--- src/rtl/cpu_pkg.sv ---
// Shared pipeline definitions for the 5-stage core: datapath widths and the
// MEM/WB bundle layout used by the pipeline registers and the WB stage.
package cpu_pkg;

  localparam int DATA_WIDTH     = 32;
  localparam int REG_ADDR_WIDTH = 5;

  typedef struct packed {
    logic                      hit;
    logic [DATA_WIDTH-1:0]     readData;
    logic [DATA_WIDTH-1:0]     ALUResult;
    logic [REG_ADDR_WIDTH-1:0] writeReg;
    logic                      RegWrite;
    logic                      MemtoReg;
  } mem_wb_t;

  localparam int MEM_WB_W = $bits(mem_wb_t);

endpackage

--- src/rtl/pipe_reg.sv ---
// Generic pipeline flop: async active-low clear, flush loads zeros (wins over
// stall), stall holds, otherwise loads d_i.
module pipe_reg #(
  parameter int WIDTH = 1
) (
  input  logic             clk_i,
  input  logic             rst_ni,
  input  logic             stall_i,
  input  logic             flush_i,
  input  logic [WIDTH-1:0] d_i,
  output logic [WIDTH-1:0] q_o
);

  logic [WIDTH-1:0] data_d;
  logic [WIDTH-1:0] data_q;

  always_comb begin
    data_d = data_q;
    if (flush_i) begin
      data_d = '0;
    end else if (!stall_i) begin
      data_d = d_i;
    end
  end

  always_ff @(posedge clk_i or negedge rst_ni) begin
    if (!rst_ni) begin
      data_q <= '0;
    end else begin
      data_q <= data_d;
    end
  end

  assign q_o = data_q;

endmodule

--- src/rtl/mem_wb_register.sv ---
// MEM/WB pipeline register: one-cycle capture of memory-stage results for the
// write-back stage, with stall (hold) and flush (bubble) support.
module mem_wb_register
  import cpu_pkg::*;
#(
  parameter int DATA_WIDTH     = cpu_pkg::DATA_WIDTH,
  parameter int REG_ADDR_WIDTH = cpu_pkg::REG_ADDR_WIDTH
) (
  input  logic                      CLK,
  input  logic                      RST_N,
  input  logic                      Stall,
  input  logic                      Flush,
  input  logic                      hit,
  input  logic [DATA_WIDTH-1:0]     readData,
  input  logic [DATA_WIDTH-1:0]     ALUResult,
  input  logic [REG_ADDR_WIDTH-1:0] writeReg,
  input  logic                      RegWrite,
  input  logic                      MemtoReg,
  output logic                      hitOut,
  output logic [DATA_WIDTH-1:0]     readDataOut,
  output logic [DATA_WIDTH-1:0]     ALUResultOut,
  output logic [REG_ADDR_WIDTH-1:0] writeRegOut,
  output logic                      RegWriteOut,
  output logic                      MemtoRegOut
);

  // Flat bundle so the widths follow the module parameters, not the package.
  localparam int BUNDLE_W = 2 * DATA_WIDTH + REG_ADDR_WIDTH + 3;

  logic [BUNDLE_W-1:0] bundle_d;
  logic [BUNDLE_W-1:0] bundle_q;

  assign bundle_d = {hit, readData, ALUResult, writeReg, RegWrite, MemtoReg};

  pipe_reg #(
    .WIDTH(BUNDLE_W)
  ) u_pipe_reg (
    .clk_i  (CLK),
    .rst_ni (RST_N),
    .stall_i(Stall),
    .flush_i(Flush),
    .d_i    (bundle_d),
    .q_o    (bundle_q)
  );

  assign {hitOut, readDataOut, ALUResultOut, writeRegOut, RegWriteOut, MemtoRegOut} = bundle_q;

endmodule

--- config.mk ---
export PLATFORM = asap7
export DESIGN_NAME = mem_wb_register
export DESIGN_NICKNAME = d
export VERILOG_FILES = /design/src/rtl/cpu_pkg.sv /design/src/rtl/pipe_reg.sv /design/src/rtl/mem_wb_register.sv
export SDC_FILE = /design/constraint.sdc
export NUM_CORES = 1
export LEC_CHECK = 0
export BUFFER_PORTS_ARGS = -buffer_cell BUFx2_ASAP7_75t_R
export CAP_MARGIN = 5
export CORE_MARGIN = 0.5
export CORE_UTILIZATION = 57
export CORNER = WC
export DETAILED_ROUTE_END_ITERATION = 16
export PLACE_DENSITY = 0.88
export SYNTH_ARGS = -nofsm -noshare
export SYNTH_HDL_FRONTEND = slang
export SYNTH_SLANG_ARGS = --single-unit
export TNS_END_PERCENT = 20
--- constraint.sdc ---
# times in ps, capacitances in fF
create_clock -name CLK -period 430 [get_ports CLK]
set_input_delay 43 -clock CLK [delete_from_list [all_inputs] [get_ports CLK]]
set_output_delay 43 -clock CLK [all_outputs]
set_load 1 [all_outputs]
==> flow_summary.json, run 1 <==
{
  "status": "finished, final reports clean",
  "clock_tree_from_tritoncts": "done",
  "placedInstanceArea_um2": 73.0,
  "clkLatencyLatePin_ps": 97,
  "synthesis.yosys.warnings": 1,
  "antenna_cells_inserted": 0,
  "clock.fmax_ghz": 3.23,
  "r2r-end": "u_pipe_reg.q_o[64]$_DFFE_PN0P_",
  "total_leakage_power_uw": 0.836,
  "timing.critical_path.cells": "INVx1, BUFx2",
  "clock_buffer_count_from_cts": 9,
  "place_hpwl_um": 782,
  "gr-total-overflow": 0,
  "final_antenna_net_count": 0,
  "cts_post_setup_buffers_inserted": 0,
  "grt_max_degree": 73,
  "cts_num_sinks": 72,
  "reg2reg_depth": 4,
  "max_cap_violations": 0,
  "regToRegSetupSlack_ps": 201,
  "max_slew_margin_pct": 11.7,
  "reg2reg_from": "u_pipe_reg.q_o[64]$_DFFE_PN0P_",
  "grt_setup_unrepaired": "no",
  "largest_reg_flops": 72,
  "timing.critical_path.slowest_cell_delay_ps": 103,
  "crit_path_end": "ALUResultOut[26]",
  "routability_congestion_estimate_from_global_placement": 0.546,
  "grt_pass1_wl_um": 2240,
  "cts.clk_slew.worst_paths_ps": 58,
  "min_period_over_period_pct": 71.9,
  "core-area_um2": 101,
  "hold_ws_ps": 11.1,
  "rows": 37,
  "sequential_fraction_of_the_synthesis_area_pct": 45.7,
  "required_ps": 387,
  "power_switching_uw": 110,
  "drt_first_iter_violations": 122,
  "final_max_tran_viols": 0,
  "max_slew.worst_pin.slew_ps": 283,
  "sum_of_negative_setup_slack_ps": 0,
  "clock_path_buffers": 2,
  "cts_root_buf": "BUFx2_ASAP7_75t_R",
  "dp_worst_setup_slack_ps": 86.3,
  "synth_area_um2": 59.7,
  "final_critical_path_setup_slack_ps": 121,
  "area_enclosed_by_the_die_boundary_um2": 126,
  "cp_slowest_cell": "DFFASRHQNx1_ASAP7_75t_R",
  "setup_viol": 0,
  "worst_path_dominant_cell_family": "flip-flops",
  "p_int_uw": 204,
  "seq_power_share_pct": 35.8,
  "netSwitchingFraction_pct": 34.9,
  "ioPinCount": 148,
  "routed_wl_um": 1440,
  "layout.nets": 839,
  "drc": 0,
  "syn_area_per_cell_um2": 0.155,
  "finished_layout_cell_area_um2": 86.6,
  "filler_cell_count": 368,
  "cp_num_buf_inv": 2,
  "grt_pass1_vias": 4829,
  "final_cells": 842,
  "final-hold-violation-count": 0,
  "fp.dieH_um": 11.2,
  "worst-path-max-fanout": 2,
  "clock_power_share_pct": 33.4,
  "p_comb_share_pct": 30.8,
  "power.ir.vdd_worst_v": 0.00191,
  "yosysUniqueCellTypes": 12,
  "synth-seq-cells": 72,
  "dr.pass1.iters": 4,
  "detailroute.via_count": 4855,
  "area.growth.synth_to_final_pct": 45.2,
  "drt-vias-per-instance": 5.77,
  "worst-endpoint-arrival_ps": 266,
  "syn-instance-count": 385,
  "critical_path_class": "flop to primary output",
  "cts-htree-levels": 3,
  "die_width_um": 11.2,
  "end_kind": "primary output",
  "crit_start": "u_pipe_reg.q_o[33]$_DFFE_PN0P_",
  "timing.critical_path.from_type": "flop",
  "timing.hold.worst.class": "input pin to async pin",
  "crit_cells": 2,
  "io_buffer_count": 147,
  "final.setup_skew_ps": 0,
  "power_density_over_the_cells_mw_per_mm2": 3640,
  "drive_above_1_share_pct": 52.9,
  "wire_length_per_cell_um": 1.71,
  "dp.cells": 663,
  "gr-usage-all-layers_pct": 14.3,
  "layout_min_cycle_time_ps": 309,
  "initial_core_util_pct": 58.8
}
[power groups by stage]
stage          logic (µW)  registers (µW)  clock network (µW)
2_1_floorplan        51.1             115                   0
3_3_place_gp         74.5             116                   0
3_5_place_dp         75.4             116                   0
4_1_cts              91.9             112                 103
5_1_grt               102             113                 110
6_report             97.1             113                 105
[timing repair]
action	4_1_cts	5_1_grt
hold buffers	138	25
endpoints found under the hold margin	108	15
gates resized for setup	0	0
[cell type report]
cell class              count  area (µm²)  area share, %
clock buffers              15        1.63           1.88
clock inverters             1      0.0729         0.0841
inverters                  73        3.59           4.14
multi-input cells         216        25.1           28.9
flip-flops and latches     72        27.3           31.5
well taps                  74        2.16           2.49
tie cells                  72        3.15           3.64
repair buffers            319        23.7           27.3
[cells in the final DEF, fill, tap and decap left out]
cell type / synthesis / final
BUFx8_ASAP7_75t_R: 0 / 4
BUFx6f_ASAP7_75t_R: 1 / 2
BUFx2_ASAP7_75t_R: 1 / 317
AOI21x1_ASAP7_75t_R: 72 / 72
BUFx3_ASAP7_75t_R: 6 / 5
NAND2x2_ASAP7_75t_R: 70 / 70
BUFx5_ASAP7_75t_R: 0 / 3
TIEHIx1_ASAP7_75t_R: 1 / 72
NAND2x1_ASAP7_75t_R: 74 / 74
BUFx4_ASAP7_75t_R: 0 / 2
INVx3_ASAP7_75t_R: 0 / 1
BUFx10_ASAP7_75t_R: 0 / 1
DFFASRHQNx1_ASAP7_75t_R: 72 / 72
CKINVDCx16_ASAP7_75t_R: 1 / 1
INVx1_ASAP7_75t_R: 72 / 72
[worst register-to-register path: stages, from the launching register on]
cell and delay, ps:
DFFASRHQNx1_ASAP7_75t_R 97, INVx1_ASAP7_75t_R 28, NAND2x1_ASAP7_75t_R 22, AOI21x1_ASAP7_75t_R 27
BUFx2_ASAP7_75t_R 36
[metrics by stage]
stage	total power [µW]	util, %
2_1_floorplan	166	-
3_3_place_gp	190	72.0
3_5_place_dp	191	72.0
4_1_cts	308	83.6
5_1_grt	324	85.4
6_report	315	85.4
[worst min-delay path by stage]
stage                                                end  depth (start not counted)          start
after global placement    u_pipe_reg.q_o[50]$_DFFE_PN0P_                          1          RST_N
after CTS                 u_pipe_reg.q_o[31]$_DFFE_PN0P_                          3  ALUResult[24]
final                     u_pipe_reg.q_o[65]$_DFFE_PN0P_                          4          RST_N
after floorplan            u_pipe_reg.q_o[0]$_DFFE_PN0P_                          0          RST_N
after detailed placement  u_pipe_reg.q_o[49]$_DFFE_PN0P_                          1          RST_N
after global routing      u_pipe_reg.q_o[65]$_DFFE_PN0P_                          4          RST_N
[routing by layer]
metal	wire [µm]	GRT usage (%)	vias to the layer above
M1	-	-	1817
M2	421	29.2	2546
M3	785	31.6	391
M4	155	3.72	101
M5	74	5.15	0
M6	0	0	0
M7	0	0	-
[logic make-up (layout without fill, tap and decap cells)]
group	count (synthesis)	in the layout	share of synthesized area [%]
AND/OR/NAND/NOR	144	144	28.0
buffers and inverters	96	408	12.1
AO/OA/AOI/OAI	72	72	14.1
flip-flops	72	72	45.7
other	1	72	0.0733
[synthesized netlist by cell type]
cell type	n	area (µm²)
TIEHIx1_ASAP7_75t_R	1	0.0437
BUFx4f_ASAP7_75t_R	7	0.816
NAND2x1_ASAP7_75t_R	74	6.47
BUFx2_ASAP7_75t_R	1	0.0729
BUFx3_ASAP7_75t_R	6	0.525
NAND2x2_ASAP7_75t_R	70	10.2
AOI21x1_ASAP7_75t_R	72	8.40
DFFASRHQNx1_ASAP7_75t_R	72	27.3
INVx1_ASAP7_75t_R	72	3.15
BUFx6f_ASAP7_75t_R	1	0.146
CKINVDCx16_ASAP7_75t_R	1	0.437
BUFx12f_ASAP7_75t_R	8	2.10
(Power assumes the default switching activity.)
==> run 2, diff against run 1 <==
--- a/config.mk
+++ b/config.mk
@@ -8,10 +8,10 @@
 export BUFFER_PORTS_ARGS = -buffer_cell BUFx2_ASAP7_75t_R
 export CAP_MARGIN = 5
 export CORE_MARGIN = 0.5
-export CORE_UTILIZATION = 57
+export CORE_UTILIZATION = 53
 export CORNER = WC
 export DETAILED_ROUTE_END_ITERATION = 16
-export PLACE_DENSITY = 0.88
+export PLACE_DENSITY = 0.83
 export SYNTH_ARGS = -nofsm -noshare
 export SYNTH_HDL_FRONTEND = slang
 export SYNTH_SLANG_ARGS = --single-unit
==> constraint.sdc (replaced) <==
# times in ps, capacitances in fF
create_clock -name CLK -period 290 [get_ports CLK]
set_input_delay 29 -clock CLK [delete_from_list [all_inputs] [get_ports CLK]]
set_output_delay 29 -clock CLK [all_outputs]
set_load 1 [all_outputs]
==> flow_summary.json, run 2 (synthesis gave the netlist of run 1 again) <==
{
  "reg2reg_depth": 5,
  "gr_util_m2_pct": 27.7,
  "die_width_um": 11.6,
  "drt-vias-per-instance": 5.66,
  "timing.critical_path.slowest_cell_delay_ps": 100,
  "final-hold-violation-count": 0,
  "use_m4_pct": 3.97,
  "largest_reg_flops": 72,
  "routed_wl_um": 1430,
  "grt_pass1_vias": 4709,
  "cts.clk_slew.worst_paths_ps": 52,
  "sum_of_negative_setup_slack_ps": 0,
  "finalCoreUtilization_pct": 82.9,
  "placedInstanceArea_um2": 75.5,
  "grt_max_degree": 31,
  "min_period_over_period_pct": 99.7,
  "antenna_cells_inserted": 0,
  "detailroute.via_count": 4984,
  "layout_min_cycle_time_ps": 289,
  "max_slew.worst_pin.slew_ps": 136,
  "total_leakage_power_uw": 0.991,
  "clock.fmax_ghz": 3.46,
  "cp_num_buf_inv": 2,
  "area_enclosed_by_the_die_boundary_um2": 135,
  "power_density_over_the_cells_mw_per_mm2": 4930,
  "cts_root_buf": "BUFx2_ASAP7_75t_R",
  "max_slew_margin_pct": 57.4,
  "clock_buffer_count_from_cts": 9,
  "drc": 0,
  "timing.critical_path.from_type": "flop",
  "global_route.peak_usage_layer": "M2",
  "worstHoldEndpoint": "u_pipe_reg.q_o[66]$_DFFE_PN0P_",
  "worst_path_dominant_cell_family": "flip-flops",
  "final_antenna_net_count": 0,
  "worst-endpoint-arrival_ps": 260,
  "timing.critical_path.cells": "INVx1, BUFx3",
  "clock_tree_from_tritoncts": "done",
  "grt_setup_unrepaired": "yes",
  "power.ir.vdd_worst_v": 0.00342,
  "ioPinCount": 148,
  "gr-total-overflow": 0,
  "finished_layout_cell_area_um2": 91.9,
  "timing.hold.worst.class": "input pin to flop",
  "r2r-end": "u_pipe_reg.q_o[69]$_DFFE_PN0P_",
  "regToRegSetupSlack_ps": 47,
  "required_ps": 261,
  "grt_pass1_wl_um": 2190,
  "drt_first_iter_violations": 87,
  "fp.dieH_um": 11.6,
  "cp_slowest_cell": "DFFASRHQNx1_ASAP7_75t_R",
  "crit_start": "u_pipe_reg.q_o[20]$_DFFE_PN0P_",
  "io_buffer_count": 147,
  "core-area_um2": 111,
  "hold_path_cells": 5,
  "hp-start": "readData[27]",
  "hold_ws_ps": 7.62,
  "clkLatencyLatePin_ps": 96,
  "cts-htree-levels": 3,
  "max_cap_violations": 0,
  "layout.cells.most_common_list": "BUFx2_ASAP7_75t_R, BUFx3_ASAP7_75t_R, NAND2x1_ASAP7_75t_R",
  "worst-path-max-fanout": 2,
  "status": "finished, final reports clean",
  "initial_core_util_pct": 53.8,
  "global_route.usage.m3_pct": 26.6,
  "place_hpwl_um": 825,
  "layout.nets": 875,
  "final_max_tran_viols": 0,
  "critical_path_class": "flop to primary output",
  "final_common_cell": "BUFx2_ASAP7_75t_R",
  "end_kind": "primary output",
  "rows": 39,
  "dr.pass1.iters": 3,
  "cts_num_sinks": 72,
  "drive_above_1_share_pct": 60.9,
  "routability_congestion_estimate_from_global_placement": 0.535,
  "final.setup_skew_ps": 0,
  "clock_path_buffers": 2,
  "gr-usage-all-layers_pct": 12.6,
  "total_power_uw": 453,
  "setup_viol": 0,
  "area.growth.synth_to_final_pct": 54.0,
  "reg2reg_from": "u_pipe_reg.q_o[69]$_DFFE_PN0P_",
  "wire_length_per_cell_um": 1.63
}
run 2: changes by cell type in the layout (fill, tap and decap cells not counted), sizes merged:
| cell | previous run | this run |
|---|---|---|
| BUF | 334 | 370 |
| INV | 73 | 72 |
run 2: cell type report:
class | count | area [µm²]
Inverter | 73 | 4.29
Tie cell | 72 | 3.15
Multi-Input combinational cell | 216 | 25.1
Fill cell | 378 | 19.0
Tap cell | 78 | 2.27
Clock buffer | 15 | 1.30
Timing Repair Buffer | 355 | 28.5
Sequential cell | 72 | 27.3
run 2: worst max-delay path by stage:
stage / slack (ps) / cells past startpoint / endpoint
after floorplan: 108 / 3 / u_pipe_reg.q_o[10]$_DFFE_PN0P_
after global placement: 40 / 5 / u_pipe_reg.q_o[33]$_DFFE_PN0P_
after detailed placement: 37 / 5 / u_pipe_reg.q_o[33]$_DFFE_PN0P_
after CTS: 0.7 / 2 / ALUResultOut[5]
after global routing: -15 / 2 / ALUResultOut[13]
final: 1 / 2 / ALUResultOut[13]
run 2: tightest hold or removal path: stages:
cell                 delay, ps
BUFx2_ASAP7_75t_R           23
BUFx2_ASAP7_75t_R           26
BUFx2_ASAP7_75t_R           29
NAND2x2_ASAP7_75t_R         16
AOI21x1_ASAP7_75t_R         12
run 2: report_power, final:
| group | switching, µW | internal (µW) | total [µW] |
|---|---|---|---|
| sequential | 5.37 | 163 | 168 |
| combinational | 81.2 | 76.6 | 159 |
| clock | 73.1 | 52.7 | 126 |
run 2: stage by stage:
stage	setup WS, ps	instances
4_1_cts	0.711	838
5_1_grt	-14.9	881
3_5_place_dp	37.3	683
2_1_floorplan	108	456
3_3_place_gp	39.9	683
6_report	0.956	881
run 2: timing repair:
action	CTS	global route
endpoints found under the hold margin	92	17
gates resized for setup	0	120
hold buffers	140	31
setup endpoints to repair	0	72
setup buffers	0	12
run 2: routing by layer:
layer / vias up / share of wire (%) / routed length (µm)
M3: 369 / 53 / 763
M2: 2639 / 32 / 458
M6: 0 / 0 / 0
M5: 0 / 4.5 / 65
M7: - / 0 / 0
M4: 88 / 10 / 145
M1: 1888 / - / -
==> run 3, diff against run 2 <==
--- a/config.mk
+++ b/config.mk
@@ -12,6 +12,7 @@
 export CORNER = WC
 export DETAILED_ROUTE_END_ITERATION = 16
 export PLACE_DENSITY = 0.83
+export RECOVER_POWER = 50
 export SYNTH_ARGS = -nofsm -noshare
 export SYNTH_HDL_FRONTEND = slang
 export SYNTH_SLANG_ARGS = --single-unit
==> flow_summary.json, run 3 (synthesis gave the netlist of run 1 again) <==
{
  "final_critical_path_setup_slack_ps": 2.22,
  "cts_num_sinks": 72,
  "dp_worst_setup_slack_ps": 37.3,
  "gr-usage-all-layers_pct": 12.6,
  "clock_buffer_count_from_cts": 9,
  "hold_path_cells": 5,
  "gr-total-overflow": 0,
  "final_antenna_net_count": 0,
  "timing.hold.worst.class": "input pin to flop",
  "clock.fmax_ghz": 3.47,
  "place_hpwl_um": 825,
  "area.growth.synth_to_final_pct": 53.8,
  "clock_tree_from_tritoncts": "done",
  "grt_pass1_wl_um": 2190,
  "cts_root_buf": "BUFx2_ASAP7_75t_R",
  "drt-vias-per-instance": 5.64,
  "end_kind": "primary output",
  "die_width_um": 11.6,
  "drc": 0,
  "wire_length_per_cell_um": 1.63,
  "min_period_over_period_pct": 99.2,
  "dr.pass1.iters": 3,
  "sum_of_negative_setup_slack_ps": 0,
  "setup_viol": 0,
  "routed_wl_um": 1430,
  "final_common_cell": "BUFx2_ASAP7_75t_R",
  "layout_min_cycle_time_ps": 288,
  "reg2reg_depth": 5,
  "timing.critical_path.from_type": "flop",
  "grt_max_degree": 31,
  "final_max_tran_viols": 0,
  "grt_setup_unrepaired": "yes",
  "area_enclosed_by_the_die_boundary_um2": 135,
  "clkLatencyLatePin_ps": 96,
  "ioPinCount": 148,
  "power.ir.vdd_worst_v": 0.00342,
  "drt_first_iter_violations": 90,
  "total_leakage_power_uw": 0.988,
  "worst-path-max-fanout": 2,
  "fp.dieH_um": 11.6,
  "antenna_cells_inserted": 0,
  "route.m3.wl_um": 764,
  "worst-endpoint-arrival_ps": 259,
  "core-area_um2": 111,
  "power_density_over_the_cells_mw_per_mm2": 4930,
  "m4WireLength_um": 145,
  "max_slew.worst_pin.slew_ps": 166,
  "clock_path_buffers": 2,
  "final.setup_skew_ps": 0,
  "layout.cells.most_common_list": "BUFx2_ASAP7_75t_R, NAND2x1_ASAP7_75t_R, BUFx3_ASAP7_75t_R",
  "m2Wirelength_um": 458,
  "final_cells": 881,
  "rows": 39,
  "io_buffer_count": 147,
  "max_slew_margin_pct": 48.3,
  "required_ps": 261,
  "max_cap_violations": 0,
  "initial_core_util_pct": 53.8,
  "largest_reg_flops": 72,
  "detailroute.via_count": 4966,
  "layout.nets": 875,
  "dp.cells": 683,
  "cts.clk_slew.worst_paths_ps": 52,
  "status": "finished, final reports clean",
  "cts-htree-levels": 3,
  "final-hold-violation-count": 0,
  "grt_pass1_vias": 4709,
  "critical_path_class": "flop to primary output",
  "drive_above_1_share_pct": 60.9,
  "routability_congestion_estimate_from_global_placement": 0.535
}
==> run 3: per-layer routing <==
metal	global-route usage, %	share of wire (%)
M4	3.97	10
M7	0	0
M5	3.91	4.5
M2	27.7	32
M3	26.6	53
M6	0	0
==> run 3: per-stage QoR <==
stage               util [%]  instance area, µm²  power (µW)  hold WS [ps]
floorplan                  -                62.8         246         0.752
global placement        68.1                75.5         288          48.7
detailed placement      68.1                75.5         290          48.5
CTS                     78.4                87.0         436         -41.5
global route            82.7                91.8         469         0.446
finish                  82.7                91.8         452          7.67
==> run 3: final cells by class <==
| type | instances | area, µm² |
|---|---|---|
| multi-input combinational | 216 | 25.1 |
| tie | 72 | 3.15 |
| tap | 78 | 2.27 |
| sequential | 72 | 27.3 |
| timing repair buffer | 355 | 28.4 |
| fill | 381 | 19.1 |
| clock buffer | 15 | 1.30 |
| inverter | 73 | 4.29 |
==> run 3: report_power, final <==
part | total (µW) | internal (µW) | switching, µW
Sequential | 169 | 163 | 5.37
Clock | 125 | 52.7 | 72.6
Combinational | 158 | 76.2 | 81.2
Total | 452 | 292 | 159
==> run 3: worst paths after layout <==
check | startpoint | endpoint | slack, ps
min reg2reg | u_pipe_reg.q_o[61]$_DFFE_PN0P_ | u_pipe_reg.q_o[61]$_DFFE_PN0P_ | 108
min in group asynchronous | RST_N | u_pipe_reg.q_o[12]$_DFFE_PN0P_ | 40
max reg2reg | u_pipe_reg.q_o[69]$_DFFE_PN0P_ | u_pipe_reg.q_o[69]$_DFFE_PN0P_ | 47
max | u_pipe_reg.q_o[20]$_DFFE_PN0P_ | ALUResultOut[13] | 2
min | readData[27] | u_pipe_reg.q_o[66]$_DFFE_PN0P_ | 8
max in group asynchronous | RST_N | u_pipe_reg.q_o[14]$_DFFE_PN0P_ | 174
==> run 3: timing repair <==
action                     in CTS  in global routing
resized for setup               0                120
hold endpoints to repair       92                 17
setup endpoints to repair       0                 72
setup buffers                   0                 12
hold buffers                  140                 31
==> run 3: worst max-delay path, stage by stage, from the launching register on <==
cell and delay (ps):
DFFASRHQNx1_ASAP7_75t_R 100, INVx1_ASAP7_75t_R 30, BUFx3_ASAP7_75t_R 33
